File: config.mk
export PLATFORM = asap7
export DESIGN_NAME = mult_unit
export DESIGN_NICKNAME = d
export VERILOG_FILES = /design/src/rtl/mult_unit.sv
export SDC_FILE = /design/constraint.sdc
export NUM_CORES = 1
export LEC_CHECK = 0
export BUFFER_PORTS_ARGS = -buffer_cell BUFx2_ASAP7_75t_R
export CAP_MARGIN = 30
export CORE_MARGIN = 1.2
export CORE_UTILIZATION = 55
export CORNER = TC
export CTS_CLUSTER_DIAMETER = 50
export CTS_CLUSTER_SIZE = 30
export DETAILED_ROUTE_END_ITERATION = 10
export PLACE_DENSITY = 0.76
export RECOVER_POWER = 50
export SLEW_MARGIN = 40
export SYNTH_ARGS = -nofsm -noshare
export SYNTH_HDL_FRONTEND = slang
export SYNTH_SLANG_ARGS = --single-unit
File: constraint.sdc
# times in ps, capacitances in fF
create_clock -name clk -period 980 [get_ports clk]
set_input_delay 196 -clock clk [delete_from_list [all_inputs] [get_ports clk]]
set_output_delay 196 -clock clk [all_outputs]
set_load 1 [all_outputs]
File: src/rtl/mult_unit.sv
// Iterative shift-add multiplier for mult/multu: one partial-product step per
// cycle, WIDTH steps, then a one-cycle DONE with the 2*WIDTH-bit product in Hi/Lo.
module mult_unit #(
   parameter int WIDTH = 32
) (
   input  logic             clk,
   input  logic             reset,
   input  logic             MultStart,
   input  logic             MultSigned,
   input  logic             Cancel,
   input  logic [WIDTH-1:0] SrcA,
   input  logic [WIDTH-1:0] SrcB,
   output logic [WIDTH-1:0] Hi,
   output logic [WIDTH-1:0] Lo,
   output logic             ProdV,
   output logic             Busy
);

   localparam int CW = (WIDTH > 1) ? $clog2(WIDTH) : 1;

   typedef enum logic [1:0] {IDLE, BUSY, DONE} state_t;

   state_t           state;
   logic [CW-1:0]    count;
   logic [WIDTH:0]   acc_hi;
   logic [WIDTH-1:0] acc_lo;
   logic [WIDTH-1:0] mcand;
   logic             neg;

   logic [WIDTH-1:0]   mag_a, mag_b;
   logic [WIDTH:0]     sum;
   logic [WIDTH:0]     step_hi;
   logic [WIDTH-1:0]   step_lo;
   logic [2*WIDTH-1:0] prod, result;

   // Signed operands are reduced to magnitudes; the most negative value maps to itself.
   assign mag_a = (MultSigned && SrcA[WIDTH-1]) ? -SrcA : SrcA;
   assign mag_b = (MultSigned && SrcB[WIDTH-1]) ? -SrcB : SrcB;

   always_comb begin
      sum     = acc_hi + {1'b0, (acc_lo[0] ? mcand : '0)};
      step_hi = {1'b0, sum[WIDTH:1]};
      step_lo = {sum[0], acc_lo[WIDTH-1:1]};
      prod    = {step_hi[WIDTH-1:0], step_lo};
      result  = neg ? -prod : prod;
   end

   always_ff @(posedge clk or posedge reset) begin
      if (reset) begin
         state  <= IDLE;
         count  <= '0;
         acc_hi <= '0;
         acc_lo <= '0;
         mcand  <= '0;
         neg    <= 1'b0;
         Hi     <= '0;
         Lo     <= '0;
      end else begin
         case (state)
            IDLE: begin
               if (MultStart && !Cancel) begin
                  state  <= BUSY;
                  count  <= CW'(WIDTH-1);
                  acc_hi <= '0;
                  acc_lo <= mag_b;
                  mcand  <= mag_a;
                  neg    <= MultSigned & (SrcA[WIDTH-1] ^ SrcB[WIDTH-1]);
               end
            end
            BUSY: begin
               if (Cancel) begin
                  state <= IDLE;
               end else begin
                  acc_hi <= step_hi;
                  acc_lo <= step_lo;
                  count  <= count - 1'b1;
                  if (count == '0) begin
                     state    <= DONE;
                     {Hi, Lo} <= result;
                  end
               end
            end
            DONE:    state <= IDLE;
            default: state <= IDLE;
         endcase
      end
   end

   assign ProdV = (state == DONE);
   assign Busy  = (state != IDLE);

endmodule

---- After elaboration in Yosys (flattened, before gate mapping) ----
Index checks and enable logic that the tools add are counted.
word-level totals
  flip-flop bits (word level) ............. 169
  input port bits ......................... 69
  output and inout bits ................... 66
cells by class
  add/sub/neg operators ................... 5
  equal/unequal tests ..................... 5
  mux-type cells .......................... 17
  bitwise gates (word level) .............. 3
  reduce and logical (&&, ||, !) cells .... 12
operator list
  kind                 count
  $mux 32              5
  $mux 33              2
  $pmux 33 s2          1
  $mux 64              1
  $neg 32->32          2
  $neg 64->64          1
  $pmux 32 s2          1
  $add 33x32->33       1
  $mux 5               2
  $pmux 5 s2           1
  $mux 2               3
  $reduce_and 3->1     2
  $logic_not 5->1      1
  $sub 5x1->5 const B  1
  $ne 2x2->1 const B   2
  $pmux 2 s2           1
  $reduce_and 2->1     2
  $reduce_bool 2->1    2
  $logic_and 1x1->1    3
  $ne 3x3->1 const B   1
  $eq 2x1->1 const B   1
  $eq 2x2->1 const B   1
  $logic_not 2->1      1
  $and 1x1->1          1
  3 further kinds      3

---- Longest topological paths before layout ----
  depth in word-level cells ............... 4
  depth in mapped cells ................... 21
  depth with buffers taken out ............ 14

---- Worst setup path before layout ----
Ideal clock, no wire load.
  kind .................................... reg-to-reg
  start point ............................. register acc_lo[0]
  end point ............................... register Hi[31]
  setup time .............................. 19.6 ps
  arrival time ............................ 750.3 ps
  required time ........................... 960.4 ps
  slack ................................... 210.1 ps
  stages on the path, launching flop included .. 20
  buffers on the path ..................... 6
  clock period less this slack ............ 769.9 ps
  cells stage by stage .................... DFFASRHQNx1 -> BUFx2 -> BUFx2 -> BUFx2 -> BUFx2 -> BUFx2 -> BUFx2 -> NOR2x1 -> FAx1 -> OA21x2 -> OA21x2 -> AO32x1 -> NAND2x1 -> XNOR2x2 -> AND5x1 -> AND5x1 -> AND5x1 -> AO21x2 -> AO211x2 -> OA211x2
between the ends
  cells in the longest elaborated chain, start to end .. 4
ends and longest elaborated chain
  item                      line  RTL
  start: declaration        26    logic [WIDTH-1:0] acc_lo;
  start signal: assignment  65    acc_lo <= mag_b;
  start signal: assignment  75    acc_lo <= step_lo;
  $mux 32 (*)               41    sum = acc_hi + {1'b0, (acc_lo[0] ? mcand : '0)};
  $add 33x32->33 (*)        41
  $neg 64->64               45    result = neg ? -prod : prod;
  $mux 64 (*)               45
  end signal: assignment    79    {Hi, Lo} <= result;
  end: declaration          13    output logic [WIDTH-1:0] Hi,
Mark *: on every way between the ends. The rest lies on a longest branch, timed or not.
A chain may end at the register's enable or synchronous reset.

==> metrics.yaml <==
floorplanning:
  fp.coreArea_um2: 384
  num_rows: 72
  die_h_um: 22.2
  die_x_um: 22.2
  start_util_pct: 56.2
  io_pins: 135
  die_area_um2: 494
final_layout:
  fillers: 2030
  final_area_um2: 238
  final_nets: 1946
  diodes: 0
  drive_above_1_share_pct: 35.6
  multi_input_area_um2: 136
  seqCellArea_um2: 63.7
  areaGrowthSynthToFinish_pct: 10.2
global_routing:
  grt_pass1_vias: 14100
  grt_overflow: 0
  grt_usage_pct: 11.6
  grt_use_m3_pct: 21.1
  gr-max-usage-layer: "M2"
  gr-usage-m4_pct: 2.79
  grt_max_degree: 113
  grtUsagem2_pct: 31.1
  grt_pass1_wl_mm: 7.39
synth:
  synth_cell_types: 40
  synth-seq-cells: 168
  yosys.area.top_type: "DFFASRHQNx1"
  syn-cell-area_um2: 216
  synth_area_leaders: "DFFASRHQNx1, XNOR2x2, AO21x1, OA21x2, BUFx2"
  avgSynthCellArea_um2: 0.130
  synth-warning-count: 1
  syn_inst: 1660
  yosysTopAreaCellShare_pct: 29.5
  synth-seq-area-share_pct: 29.5
clock_tree:
  cts_tree: "done"
  hold_buffers: 0
  cts-root-buf: "BUFx4"
  clock_latency_ps: 91
  clockBufferDepth: 2
  clk_pin_slew_ps: 19
  cts_sinks: 168
  post_cts_resized: 0
  postCtsSetupRepairBufs: 0
  cts_inserted_buffers: 17
  htree_levels: 4
sta:
  rsz0062_at_grt: "false"
  slew_headroom_pct: -67.0
  fmax_mhz: 1430
  fin_ws_ps: 280
  finalCritPeriodShare_pct: 71.4
  post-route-min-period_ps: 700
  worst_pin_slew_ps: 534
  finalClockSkew_ps: 8.14
  slew_viol_final: 114
  finalSetupViolations: 0
  hold_viol_final: 0
  tns_ps: 0
setup_path:
  crit_family: "buffers and inverters"
  crit_fanout: 57
  worst-path-buf-inv: 5
  r2r_setup_slack_ps: 315
  cp.required_ps: 1088
  critPathCaptureType: "asynchronous set/reset pin"
  r2r-start: "acc_lo[0]$_DFFE_PP0P_"
  critPathLaunchType: "primary input"
  critPathMaxStageDelay_ps: 208
  timing_worst_setup_path_type: "primary input to asynchronous set/reset pin"
  r2r_end: "Hi[31]$_DFFE_PP0P_"
  startpoint: "reset"
  reg2reg_depth: 15
  crit_path_frequent_cell: "BUFx2"
  crit_arrival_ps: 808
  slowest_stage: "INVx1"
  crit_chain: "BUFx2, INVx1, BUFx2, BUFx2, BUFx2"
power_and_ir_drop:
  sw_frac_of_total_pct: 45.0
  ir_drop_v: 0.00214
  leakagePower_nw: 180
  intPower_mw: 0.683
  pwr-share-comb_pct: 60.7
  power_frac_seq_pct: 24.5
  switching_power_mw: 0.558
  clock_power_share_pct: 14.7
  p_total_mw: 1.24
  cellPowerDensity_nw_per_um2: 5220
routing:
  dr.pass1.iters: 6
  wirelength_mm: 4.77
  vias: 16300
  ant_nets: 0
  wl_per_cell_um: 2.34
  wl_m4_um: 595
  wl_m2_mm: 1.91
  routed-wl-m3_mm: 2.17
  avgViaCountPerCell: 8.01
  dr.first_iter.drc_count: 552
  drc: 0
placed_design:
  placed_area_um2: 231
  dp_slack_ps: 272
  gp_congestion: 0.587
  portBuffers: 134
  hpwl_mm: 3.60
status:
  violations: "capacitance limit, slew limit"
  status: "finished, violations left"
hold_path:
  hold_path_depth: 1
  min_path_type: "register to register"
  hp-start: "count[3]$_DFFE_PP0P_"
  hold_path_end: "count[3]$_DFFE_PP0P_"
run:
  drv_cap: 1
## synthesized netlist by cell type
library cell    n
DFFASRHQNx1   168
INVx1         164
AO21x1        158
BUFx2         124
XNOR2x2       119
OA21x2         91
OR3x1          91
NAND2x1        81
AND3x1         72
AND2x2         70
OR2x2          56
NOR2x1         54
AOI21x1        51
XOR2x2         41
OR4x1          37
OAI21x1        33
OA211x2        31
OAI22x1        28
OR5x1          23
MAJx2          21
AND4x1         18
AO31x2         16
AO211x2        14
AOI211x1       14
AO32x1         13
AO33x2         13
AND5x1         10
AO221x1         9
NOR3x1          8
OA22x2          7
AOI22x1         6
AO22x1          5
OA31x2          5
NAND3x1         3
AO21x2          1
AO222x2         1
AOI221x1        1
FAx1            1
OA222x2         1
TIEHIx1         1
## worst max path at each step
| stage | slack, ps | cells past startpoint | end |
|---|---|---|---|
| floorplan | 210 | 19 | Hi[31]$_DFFE_PP0P_ |
| global placement | 275 | 12 | acc_lo[31]$_DFFE_PP0P_ |
| detailed placement | 272 | 12 | acc_lo[31]$_DFFE_PP0P_ |
| CTS | 324 | 15 | Hi[31]$_DFFE_PP0P_ |
| global route | 250 | 5 | mcand[22]$_DFFE_PP0P_ |
| finish | 280 | 5 | state[0]$_DFFE_PP0P_ |
## per-stage QoR
stage	hold WS, ps	cells	utilization [%]
detailed placement	63.9	1995	60.0
CTS	64.4	2027	61.7
global route	67.1	2033	61.9
finish	64.2	2033	61.9
global placement	61.5	1990	59.7
floorplan	59.8	1827	-
## power by group through the flow
stage | registers [mW] | logic, mW | clock network [mW]
after floorplan | 0.249 | 0.724 | 0
after global placement | 0.305 | 0.735 | 0
after detailed placement | 0.306 | 0.747 | 0
after CTS | 0.302 | 0.748 | 0.185
after global routing | 0.309 | 0.784 | 0.191
final | 0.305 | 0.754 | 0.183
## area by class of cell
type / instances / share of cell area [%]
well taps: 144 / 1.76
multi-input cells: 1203 / 57.2
tie cells: 168 / 3.09
flip-flops and latches: 168 / 26.8
repair buffers: 154 / 5.44
clock inverters: 14 / 1.26
clock buffers: 18 / 1.50
inverters: 164 / 3.02
## sequential cells by signal, indices dropped and copies added (netlist names)
register and flops:
Hi 32, Lo 32, acc_hi 32, acc_lo 32, mcand 32, count 5
state 2, neg 1
## layout by cell type (no fill, tap or decap), types with 4 or more instances in the layout
cell type      n
DFFASRHQNx1  168
TIEHIx1      168
INVx1        164
AO21x1       158
BUFx2        141
XNOR2x2      119
OR3x1         91
OA21x2        91
NAND2x1       81
AND3x1        72
AND2x2        70
OR2x2         56
NOR2x1        54
AOI21x1       51
XOR2x2        41
OR4x1         37
OAI21x1       33
OA211x2       31
OAI22x1       28
OR5x1         23
MAJx2         21
AND4x1        18
BUFx10        17
AO31x2        16
AO211x2       14
AOI211x1      14
AO33x2        13
AO32x1        13
AND5x1        10
AO221x1        9
NOR3x1         8
OA22x2         7
AOI22x1        6
AO22x1         5
OA31x2         5
INVx8          4
## per-layer routing
metal  part of all wire, %  up-vias
M7                       0        -
M6                       0        0
M5                     1.8        0
M4                      12       87
M3                      46     1088
M2                      40     9025
M1                       -     6083
## kinds of logic after synthesis
family                     count (synthesis)  synth area share, %
AOI/OAI and AO/OA                        498                 27.4
xor gates and xnor gates                 160                 11.9
adders and majority gates                 22                 1.37
buffers and inverters                    288                 7.51
DFF                                      168                 29.5
other                                      1               0.0203
and+or+nand+nor                          523                 22.4
Power figures use the tool's default switching activity.
